[config.mk]
export PLATFORM = asap7
export DESIGN_NAME = iob_ila_readout_ctrl_flat
export DESIGN_NICKNAME = d
export VERILOG_FILES = /design/src/rtl/iob_ila_readout_ctrl_if.sv /design/src/rtl/iob_ila_readout_ctrl.sv /design/src/flat_wrapper.sv
export SDC_FILE = /design/constraint.sdc
export NUM_CORES = 1
export LEC_CHECK = 0
export BUFFER_PORTS_ARGS = -buffer_cell BUFx3_ASAP7_75t_R
export CORE_AREA = 2.5 2.5 11.9 12.1
export CORNER = BC
export CTS_CLUSTER_SIZE = 12
export DETAILED_ROUTE_END_ITERATION = 8
export DIE_AREA = 0 0 14.4 14.6
export GPL_ROUTABILITY_DRIVEN = 0
export GPL_TIMING_DRIVEN = 0
export PLACE_DENSITY = 0.79
export SYNTH_ARGS = -nofsm -noshare
export SYNTH_HDL_FRONTEND = slang
export SYNTH_SLANG_ARGS = --single-unit
[constraint.sdc]
# times in ps, capacitances in fF
create_clock -name clk_i -period 280 [get_ports clk_i]
set_input_delay 28 -clock clk_i [delete_from_list [all_inputs] [get_ports clk_i]]
set_output_delay 28 -clock clk_i [all_outputs]
set_load 0.5 [all_outputs]
[src/rtl/iob_ila_readout_ctrl_if.sv]
// ----------------------------------------------------------------------------
// iob_ila_readout_ctrl_if
// Bundle of the bus-facing signals of the ILA readout sequencer.
//   IOb master leg toward the ILA swreg port:
//     m_avalid_o, m_addr_o, m_wdata_o, m_wstrb_o  (request, sequencer -> swreg)
//     m_ready_i, m_rvalid_i, m_rdata_i            (response, swreg -> sequencer)
//   Stream leg toward the DMA/UART bridge:
//     tdata_o, tvalid_o, tlast_o                  (sequencer -> sink)
//     tready_i                                    (sink -> sequencer)
// Signal names keep the sequencer-side direction suffix on both modports.
// ----------------------------------------------------------------------------
interface iob_ila_readout_ctrl_if #(
  parameter int DATA_W = 32,
  parameter int ADDR_W = 5
);
  logic                  m_avalid_o;
  logic [ADDR_W-1:0]     m_addr_o;
  logic [DATA_W-1:0]     m_wdata_o;
  logic [DATA_W/8-1:0]   m_wstrb_o;
  logic                  m_ready_i;
  logic                  m_rvalid_i;
  logic [DATA_W-1:0]     m_rdata_i;
  logic [DATA_W-1:0]     tdata_o;
  logic                  tvalid_o;
  logic                  tlast_o;
  logic                  tready_i;

  modport master (
    output m_avalid_o, m_addr_o, m_wdata_o, m_wstrb_o, tdata_o, tvalid_o, tlast_o,
    input  m_ready_i, m_rvalid_i, m_rdata_i, tready_i
  );

  modport slave (
    input  m_avalid_o, m_addr_o, m_wdata_o, m_wstrb_o, tdata_o, tvalid_o, tlast_o,
    output m_ready_i, m_rvalid_i, m_rdata_i, tready_i
  );
endinterface

[src/rtl/iob_ila_readout_ctrl.sv]
// ----------------------------------------------------------------------------
// iob_ila_readout_ctrl
// Autonomous readout sequencer for the ILA sample buffer. It reads N_SAMPLES,
// then for every sample writes INDEX, and for every word of that sample writes
// SIGNAL_SELECT and reads SAMPLE_DATA, streaming each word out.
// Ports:
//   clk_i, arst_n_i   clock, asynchronous active-low reset
//   cke_i             clock enable; all state holds while low
//   start_i           begins a readout (only honoured in IDLE)
//   abort_i           stops after the in-flight bus transaction / stream beat
//   busy_o, done_o    not-IDLE flag, one-cycle completion pulse
//   dbg_state_o       current FSM state encoding
//   bus               IOb master + stream source (iob_ila_readout_ctrl_if)
// Handshakes: an IOb request (avalid, addr, wdata, wstrb) is held until the
// cycle m_ready_i is 1; writes complete on that ready, reads complete on the
// first m_rvalid_i after it, with one transaction outstanding at a time. A
// stream beat transfers in a cycle where tvalid_o and tready_i are both 1;
// tdata_o/tlast_o are held while tvalid_o is 1 and tready_i is 0.
// ----------------------------------------------------------------------------
module iob_ila_readout_ctrl #(
  parameter int DATA_W   = 32,
  parameter int ADDR_W   = 5,
  parameter int SIGNAL_W = 64,
  parameter int BUFFER_W = 5,
  parameter logic [ADDR_W-1:0] ADDR_N_SAMPLES     = 5'h10,
  parameter logic [ADDR_W-1:0] ADDR_INDEX         = 5'h14,
  parameter logic [ADDR_W-1:0] ADDR_SIGNAL_SELECT = 5'h0C,
  parameter logic [ADDR_W-1:0] ADDR_SAMPLE_DATA   = 5'h08
) (
  input  logic       clk_i,
  input  logic       arst_n_i,
  input  logic       cke_i,
  input  logic       start_i,
  input  logic       abort_i,
  output logic       busy_o,
  output logic       done_o,
  output logic [2:0] dbg_state_o,
  iob_ila_readout_ctrl_if.master bus
);

  localparam int N_WORDS_RAW = (SIGNAL_W + DATA_W - 1) / DATA_W;
  localparam int N_WORDS     = (N_WORDS_RAW < 1) ? 1 : N_WORDS_RAW;
  localparam int WORD_W      = (N_WORDS > 1) ? $clog2(N_WORDS) : 1;
  localparam logic [WORD_W-1:0]   LAST_WORD = WORD_W'(N_WORDS - 1);
  localparam logic [BUFFER_W:0]   N_MAX     = {1'b1, {BUFFER_W{1'b0}}};
  localparam logic [BUFFER_W:0]   ONE_N     = (BUFFER_W+1)'(1);

  typedef enum logic [2:0] {
    S_IDLE    = 3'd0,
    S_RD_N    = 3'd1,
    S_WR_IDX  = 3'd2,
    S_WR_SEL  = 3'd3,
    S_RD_DATA = 3'd4,
    S_PUSH    = 3'd5,
    S_DONE    = 3'd6
  } state_t;

  state_t              state_q, state_d;
  logic                acc_q, acc_d;      // read accepted, waiting for rvalid
  logic                abort_q, abort_d;
  logic [BUFFER_W:0]   n_q, n_d;
  logic [BUFFER_W-1:0] idx_q, idx_d;
  logic [WORD_W-1:0]   word_q, word_d;
  logic [DATA_W-1:0]   tdata_q, tdata_d;

  logic                avalid;
  logic [ADDR_W-1:0]   addr;
  logic [DATA_W-1:0]   wdata;
  logic [DATA_W/8-1:0] wstrb;
  logic [BUFFER_W:0]   n_raw, n_clamp;
  logic                abort_hit, last_idx, last_word;

  // A pulse arriving in the same cycle as a check point counts as well.
  assign abort_hit = abort_q | abort_i;
  assign n_raw     = bus.m_rdata_i[BUFFER_W:0];
  assign n_clamp   = (n_raw > N_MAX) ? N_MAX : n_raw;
  assign last_idx  = ({1'b0, idx_q} == (n_q - ONE_N));
  assign last_word = (word_q == LAST_WORD);

  always_ff @(posedge clk_i or negedge arst_n_i) begin
    if (!arst_n_i) begin
      state_q <= S_IDLE;
      acc_q   <= 1'b0;
      abort_q <= 1'b0;
      n_q     <= '0;
      idx_q   <= '0;
      word_q  <= '0;
      tdata_q <= '0;
    end else if (cke_i) begin
      state_q <= state_d;
      acc_q   <= acc_d;
      abort_q <= abort_d;
      n_q     <= n_d;
      idx_q   <= idx_d;
      word_q  <= word_d;
      tdata_q <= tdata_d;
    end
  end

  always_comb begin
    state_d = state_q;
    acc_d   = acc_q;
    abort_d = abort_q | abort_i;
    n_d     = n_q;
    idx_d   = idx_q;
    word_d  = word_q;
    tdata_d = tdata_q;
    avalid  = 1'b0;
    addr    = '0;
    wdata   = '0;
    wstrb   = '0;
    unique case (state_q)
      S_IDLE: begin
        // Abort in IDLE is dropped, and it also cancels a coincident start.
        abort_d = 1'b0;
        if (start_i && !abort_i) state_d = S_RD_N;
      end
      S_RD_N: begin
        avalid = !acc_q;
        addr   = ADDR_N_SAMPLES;
        if (!acc_q) begin
          if (bus.m_ready_i) acc_d = 1'b1;
        end else if (bus.m_rvalid_i) begin
          acc_d   = 1'b0;
          n_d     = n_clamp;
          idx_d   = '0;
          word_d  = '0;
          state_d = (abort_hit || (n_clamp == '0)) ? S_DONE : S_WR_IDX;
        end
      end
      S_WR_IDX: begin
        avalid = 1'b1;
        addr   = ADDR_INDEX;
        wdata  = DATA_W'(idx_q);
        wstrb  = '1;
        if (bus.m_ready_i) state_d = abort_hit ? S_DONE : S_WR_SEL;
      end
      S_WR_SEL: begin
        avalid = 1'b1;
        addr   = ADDR_SIGNAL_SELECT;
        wdata  = DATA_W'(word_q);
        wstrb  = '1;
        if (bus.m_ready_i) state_d = abort_hit ? S_DONE : S_RD_DATA;
      end
      S_RD_DATA: begin
        avalid = !acc_q;
        addr   = ADDR_SAMPLE_DATA;
        if (!acc_q) begin
          if (bus.m_ready_i) acc_d = 1'b1;
        end else if (bus.m_rvalid_i) begin
          // The word has been fetched, so it is delivered even when aborting;
          // the abort is honoured at the PUSH handshake.
          acc_d   = 1'b0;
          tdata_d = bus.m_rdata_i;
          state_d = S_PUSH;
        end
      end
      S_PUSH: begin
        if (bus.tready_i) begin
          if (abort_hit) begin
            state_d = S_DONE;
          end else if (!last_word) begin
            word_d  = word_q + WORD_W'(1);
            state_d = S_WR_SEL;
          end else if (!last_idx) begin
            idx_d   = idx_q + BUFFER_W'(1);
            word_d  = '0;
            state_d = S_WR_IDX;
          end else begin
            state_d = S_DONE;
          end
        end
      end
      S_DONE: begin
        abort_d = 1'b0;
        state_d = S_IDLE;
      end
      default: state_d = S_IDLE;
    endcase
  end

  assign bus.m_avalid_o = avalid;
  assign bus.m_addr_o   = addr;
  assign bus.m_wdata_o  = wdata;
  assign bus.m_wstrb_o  = wstrb;
  assign bus.tdata_o    = tdata_q;
  assign bus.tvalid_o   = (state_q == S_PUSH);
  assign bus.tlast_o    = (state_q == S_PUSH) && last_idx && last_word;
  assign busy_o         = (state_q != S_IDLE);
  assign done_o         = (state_q == S_DONE);
  assign dbg_state_o    = state_q;

endmodule

[src/flat_wrapper.sv]
// flat-port wrapper written by rule: the top's interface ports become plain ports
module iob_ila_readout_ctrl_flat 
#(
  parameter int DATA_W   = 32,
  parameter int ADDR_W   = 5,
  parameter int SIGNAL_W = 64,
  parameter int BUFFER_W = 5,
  parameter logic [ADDR_W-1:0] ADDR_N_SAMPLES     = 5'h10,
  parameter logic [ADDR_W-1:0] ADDR_INDEX         = 5'h14,
  parameter logic [ADDR_W-1:0] ADDR_SIGNAL_SELECT = 5'h0C,
  parameter logic [ADDR_W-1:0] ADDR_SAMPLE_DATA   = 5'h08
)
  (clk_i, arst_n_i, cke_i, start_i, abort_i, busy_o, done_o, dbg_state_o, bus_m_avalid_o, bus_m_addr_o, bus_m_wdata_o, bus_m_wstrb_o, bus_tdata_o, bus_tvalid_o, bus_tlast_o, bus_m_ready_i, bus_m_rvalid_i, bus_m_rdata_i, bus_tready_i);
  iob_ila_readout_ctrl_if #(.DATA_W(DATA_W), .ADDR_W(ADDR_W)) bus_i ();
  input  logic clk_i;
  input  logic arst_n_i;
  input  logic cke_i;
  input  logic start_i;
  input  logic abort_i;
  output logic busy_o;
  output logic done_o;
  output logic [2:0] dbg_state_o;
  output wire logic [$bits(bus_i.m_avalid_o)-1:0] bus_m_avalid_o;
  output wire logic [$bits(bus_i.m_addr_o)-1:0] bus_m_addr_o;
  output wire logic [$bits(bus_i.m_wdata_o)-1:0] bus_m_wdata_o;
  output wire logic [$bits(bus_i.m_wstrb_o)-1:0] bus_m_wstrb_o;
  output wire logic [$bits(bus_i.tdata_o)-1:0] bus_tdata_o;
  output wire logic [$bits(bus_i.tvalid_o)-1:0] bus_tvalid_o;
  output wire logic [$bits(bus_i.tlast_o)-1:0] bus_tlast_o;
  input wire logic [$bits(bus_i.m_ready_i)-1:0] bus_m_ready_i;
  input wire logic [$bits(bus_i.m_rvalid_i)-1:0] bus_m_rvalid_i;
  input wire logic [$bits(bus_i.m_rdata_i)-1:0] bus_m_rdata_i;
  input wire logic [$bits(bus_i.tready_i)-1:0] bus_tready_i;
  assign bus_m_avalid_o = bus_i.m_avalid_o;
  assign bus_m_addr_o = bus_i.m_addr_o;
  assign bus_m_wdata_o = bus_i.m_wdata_o;
  assign bus_m_wstrb_o = bus_i.m_wstrb_o;
  assign bus_tdata_o = bus_i.tdata_o;
  assign bus_tvalid_o = bus_i.tvalid_o;
  assign bus_tlast_o = bus_i.tlast_o;
  assign bus_i.m_ready_i = bus_m_ready_i;
  assign bus_i.m_rvalid_i = bus_m_rvalid_i;
  assign bus_i.m_rdata_i = bus_m_rdata_i;
  assign bus_i.tready_i = bus_tready_i;
  iob_ila_readout_ctrl #(.DATA_W(DATA_W), .ADDR_W(ADDR_W), .SIGNAL_W(SIGNAL_W), .BUFFER_W(BUFFER_W), .ADDR_N_SAMPLES(ADDR_N_SAMPLES), .ADDR_INDEX(ADDR_INDEX), .ADDR_SIGNAL_SELECT(ADDR_SIGNAL_SELECT), .ADDR_SAMPLE_DATA(ADDR_SAMPLE_DATA)) u_core (.clk_i(clk_i), .arst_n_i(arst_n_i), .cke_i(cke_i), .start_i(start_i), .abort_i(abort_i), .busy_o(busy_o), .done_o(done_o), .dbg_state_o(dbg_state_o), .bus(bus_i));
endmodule
**After elaboration in Yosys (flattened, before gate mapping)**

Cells that the tools add are included.

- Input bits: 40
- Bits in registers: 49
- Logic and storage cells: 87

- Reductions and logical operators: 19
- Bitwise gates (word level): 1
- Magnitude comparators: 1
- Multiplexer cells: 38
- Equal/unequal tests: 18
- Add/subtract/negate cells: 3

Operator list:

| cell | number |
|---|---|
| two-way mux 3 bit | 13 |
| two-way mux 5 bit | 6 |
| one-hot mux 5 bit (2 select lines) | 2 |
| one-hot mux 5 bit (4 select lines) | 1 |
| one-hot mux 3 bit (6 select lines) | 1 |
| inequality test 2 bit, second input constant | 6 |
| two-way mux 1 bit | 10 |
| inequality test 2 x 1 -> 1 bit, second input constant | 5 |
| equality test 3 bit, second input constant | 3 |
| AND reduction 9 bit | 1 |
| AND reduction 4 bit | 2 |
| AND reduction 8 bit | 1 |
| equality test 3 x 2 -> 1 bit, second input constant | 2 |
| equality test 5 x 6 -> 1 bit | 1 |
| > comparator 6 bit, second input constant | 1 |
| zero test 6 bit | 1 |
| two-way mux 6 bit | 1 |
| AND reduction 6 bit | 1 |
| OR reduction 2 bit | 3 |
| subtractor 6 x 1 -> 6 bit, second input constant | 1 |
| adder 5 x 1 -> 5 bit, second input constant | 1 |
| two-way mux 4 bit | 1 |
| one-hot mux 1 bit (2 select lines) | 2 |
| equality test 3 x 1 -> 1 bit, second input constant | 1 |
| 10 further kinds | 13 |

**Longest topological paths before layout**

- Depth after elaboration: 8
- Gate-level depth with buffers: 8
- Depth with buffers taken out: 6

**Least setup slack after synthesis**

Ideal clock, no wire load.

- Path kind: flip-flop to flip-flop
- Start: register u_core.n_q[3]
- End: register u_core.state_q[2] (netlist: u_core.dbg_state_o[2])
- Path buffers: 0
- Path slack: 60.6 ps
- Period minus slack after synthesis: 219.4 ps
- Library setup time: 15.0 ps
- Cell stages (with the launch flop): 7
- Arrival: 204.4 ps
- Data required time: 265.0 ps
- Cells stage by stage: DFFASRHQNx1 XNOR2x2 AND2x2 OR5x1 OR5x1 OA211x2 AOI21x1

- Longest elaborated chain between the ends: 7

RTL lines:

| element | line | source |
|---|---|---|
| start: declaration | iob_ila_readout_ctrl.sv:61 | `logic [BUFFER_W:0] n_q, n_d;` |
| start signal: assignment | iob_ila_readout_ctrl.sv:93 | `n_q <= n_d;` |
| subtractor 6 x 1 -> 6 bit | iob_ila_readout_ctrl.sv:77 | `assign last_idx = ({1'b0, idx_q} == (n_q - ONE_N));` |
| equality test 5 x 6 -> 1 bit | iob_ila_readout_ctrl.sv:77 |  |
| two-way mux 3 bit | iob_ila_readout_ctrl.sv:165 | `end else if (!last_idx) begin` |
| two-way mux 3 bit | iob_ila_readout_ctrl.sv:162 | `end else if (!last_word) begin` |
| two-way mux 3 bit | iob_ila_readout_ctrl.sv:160 | `if (abort_hit) begin` |
| two-way mux 3 bit | iob_ila_readout_ctrl.sv:159 | `if (bus.tready_i) begin` |
| one-hot mux 3 bit (6 select lines) | iob_ila_readout_ctrl.sv:112 | `unique case (state_q)` |
| end signal: assignment | iob_ila_readout_ctrl.sv:90 | `state_q <= state_d;` |
| end: declaration | iob_ila_readout_ctrl.sv:58 | `state_t state_q, state_d;` |

No other way between the ends. The select of a mux whose other input is x is not followed.
A chain may end at the register's enable or synchronous reset.

**Worst setup path after layout**

- Start: register u_core.state_q[1] (netlist: u_core.dbg_state_o[1])
- End: output port bus_tlast_o

- Longest elaborated chain between the ends: 3

RTL lines:

| element | line | source |
|---|---|---|
| equality test 3 bit | iob_ila_readout_ctrl.sv:188 | `assign bus.tlast_o = (state_q == S_PUSH) && last_idx && last_word;` |
| logical AND 1 bit (2 in series) | iob_ila_readout_ctrl.sv:188 |  |
| end: declaration | flat_wrapper.sv:29 | `output wire logic [$bits(bus_i.tlast_o)-1:0] bus_tlast_o;` |

No other way between the ends.

==> metrics.md <==
| Metric | Value |
|---|---|
| Worst EP required | `252 ps` |
| Vias/cell | `5.88` |
| Clock-pin slew on the worst setup and hold paths | `33 ps` |
| IO buf count | `91` |
| DIE AREA | `210 µm²` |
| Ports | `121` |
| Critical Path Max Stage Delay | `53 ps` |
| First-pass GRT wire length | `1.84 mm` |
| DRT Pass-1 Iters | `3` |
| Register area share after synthesis | `41.9%` |
| Compound-gate portion of the synthesized area | `18.6%` |
| RSZ-0062 raised after global routing | `no` |
| Synth top area cells | `DFFASRHQNx1 (42%), AO21x1 (11%), NOR2x1 (8.3%), BUFx2 (7.2%), INVx1 (5.1%)` |
| TritonCTS clock tree | `done` |
| PostCTS Resize Cnt | `0` |
| Cell family with most CP delay | `simple AND/OR/NAND/NOR gates` |
| Setup Skew | `3.82 ps` |
| Drt wl/cell | `1.88 µm` |
| Library cell with the largest summed area after synthesis | `DFFASRHQNx1` |
| WS Path Type | `flip-flop to output pin` |
| Share of layout cells above drive strength 1 | `38.5%` |
| Vias | `3,719` |
| Root buffer cell | `BUFx2` |
| CTS Buf Count | `5` |
| Number of global-route vias before repair | `3,582` |
| Crit start category | `flip-flop` |
| Pwr dens | `27,200 mW/mm²` |
| YS warnings | `1` |
| Largest net degree at the start of global routing | `50` |
| WP data arrival | `238 ps` |
| Mapped Avg Cell Area | `0.125 µm²` |
| Synth top area share | `41.9%` |
| Crit-path cells | `BUFx2, AND4x1, AND5x1, AND4x1, AND2x2, BUFx3` |
| Fin Setup TNS | `0 ps` |
| Skew-Pair Late Insertion Delay | `42 ps` |
| Critical Path Fanout Max | `10` |
| Failing checks | `negative hold slack` |
| Nets | `603` |
| Die height | `14.6 µm` |
| Number of max-cap violations | `0` |
| Remaining Overflow, GRT | `0` |
| Post-route antenna net violation count | `0` |
| # H-tree levels | `2` |
| Cell depth of the worst setup path | `6` |
| HP Class | `input port to async pin` |
| Most frequent cell after synthesis | `AO21x1` |
| Setup Viol. Count Final | `0` |
| Main combinational cell family by area after synthesis | `simple AND/OR/NAND/NOR gates` |
| Area growth, synth to finish | `37.3%` |
| Cells after Synth | `355` |
| Clk buf depth | `2` |
| Hold slack | `-2.28 ps` |
| Worst Slack Setup Final | `14.0 ps` |
| HPWL Detailed | `962 µm` |
| Tmin final | `266 ps` |
| CTS sink cnt | `49` |
| CP max stage cell | `DFFASRHQNx1` |
| Adder-Cell Fraction of Synth Area | `0%` |
| Final hold viol count | `2` |
| Worst R2R Path Depth | `6` |
| Fmax | `3760 MHz` |
| Starting Density | `51.6%` |
| Synth cell types | `35` |
| Post-synthesis simple-gate area fraction | `24.2%` |
| All-layer global routing usage | `6.72%` |
| Max Slew Vio Count | `0` |
| XOR/XNOR Fraction of Synth Area | `1.45%` |
| Die W | `14.4 µm` |
| Worst slew pin tran | `141 ps` |
| Most used DFF post-synth | `DFFASRHQNx1` |
| Worst vdd ir | `6.20 mV` |
| Status | `finished with violations` |
| Core footprint | `85.8 µm²` |
| Number of remaining DRC errors | `0` |
| DRT iter0 DRCs | `77` |
| Cell mode on critical path | `AND4x1` |
| Reg-to-reg critical path startpoint | `u_core.n_q[3]` |
| Post-Route WL | `1.19 mm` |
| Register bit total from synthesis | `49` |
| M4 WL post-DR | `173 µm` |
| Crit path launch | `u_core.dbg_state_o[1]` |
| Slew Limit Headroom | `56.1%` |
| Most frequent cells after synthesis | `AO21x1 (54), INVx1 (52), DFFASRHQNx1 (49)` |
| Standard-cell rows | `34` |
| Async set or reset register ratio after synthesis | `100%` |
| Critical path buffer and inverter count | `2` |
| Pleak | `32.1 nW` |
| M2 Routed Length | `377 µm` |
| Post-Syn Area | `44.3 µm²` |
| Antenna fix cells | `0` |
| CP endpoint kind | `output pin` |
| M3 wire length | `538 µm` |
| Final worst path period share | `95.0%` |
| Post-Place Setup Slack | `49.1 ps` |
[power breakdown]
group	total, mW	internal [mW]	leakage (nW)	switching, mW
combinational	0.956	0.528	25.9	0.428
sequential	0.554	0.443	5.66	0.112
clock	0.144	0.0566	0.571	0.0876
[metrics by stage]
stage	instance area, µm²	power [mW]	cells	utilization (%)	hold WS [ps]
5_1_grt	60.8	1.72	632	70.9	1.89
6_report	60.8	1.65	632	70.9	-2.28
4_1_cts	60.8	1.66	632	70.9	3.98
3_3_place_gp	57.6	1.49	590	67.1	41.9
3_5_place_dp	57.6	1.51	590	67.1	42.0
2_1_floorplan	47.6	1.21	431	-	11.1
[metal layers]
layer,GRT usage (%),up-vias,share of wire [%]
M1,-,1465,-
M2,12.4,1905,32
M3,12.9,266,45
M4,4.38,83,15
M5,3.46,0,8.4
M6,0,0,0
M7,0,-,0
[flip-flops by register name, indices dropped and copies added (netlist names)]
signal	flops
u_core.bus.tdata_o	32
u_core.n_q	6
u_core.idx_q	5
u_core.dbg_state_o	3
u_core.abort_q	1
u_core.acc_q	1
u_core.last_word	1
[cell type report]
class	instances	area (µm²)
buffer	48	3.70
timing repair buffer	125	10.4
inverter	53	2.35
sequential	49	18.6
clock buffer	7	0.671
fill	470	24.9
clock inverter	1	0.102
tap	68	1.98
multi-input combinational	203	19.6
tie	78	3.41
[cell usage in the layout (no fill, tap or decap), types with 2 or more instances in the layout]
cell type / synthesis / layout
TIEHIx1: 1 / 49
AOI211x1: 2 / 2
OR5x1: 3 / 3
OR4x1: 6 / 6
AO21x1: 54 / 54
XOR2x2: 2 / 2
BUFx3: 1 / 92
OR2x2: 5 / 5
AO221x1: 2 / 2
AND3x1: 20 / 20
INVx1: 52 / 52
NAND2x1: 12 / 12
AND4x1: 7 / 7
AND2x2: 12 / 12
XNOR2x2: 2 / 2
OR3x1: 6 / 6
OA211x2: 6 / 6
OA21x2: 6 / 6
BUFx6f: 2 / 2
DFFASRHQNx1: 49 / 49
BUFx2: 44 / 84
NOR2x1: 42 / 42
TIELOx1: 1 / 29
AOI21x1: 7 / 7
[repair_timing]
item	CTS	global route
hold buffers	34	0
endpoints found under the hold margin	39	0
setup buffers	0	0
[path summary, 6_finish.rpt]
check / slack (ps) / end
setup reg to reg: 41 / u_core.dbg_state_o[2]
setup / recovery: 14 / bus_tlast_o
max in group asynchronous: 236 / u_core.n_q[5]
min in group clk_i: 5 / u_core.acc_q
hold reg to reg: 50 / u_core.acc_q
hold / removal: -2 / u_core.abort_q
[kinds of logic after synthesis]
kind of cell,after synthesis
flops,49
simple gates,117
buf+inv,101
xor+xnor,4
other cells,2
compound gates,82
Note: power is estimated with default switching activity, not from simulation.
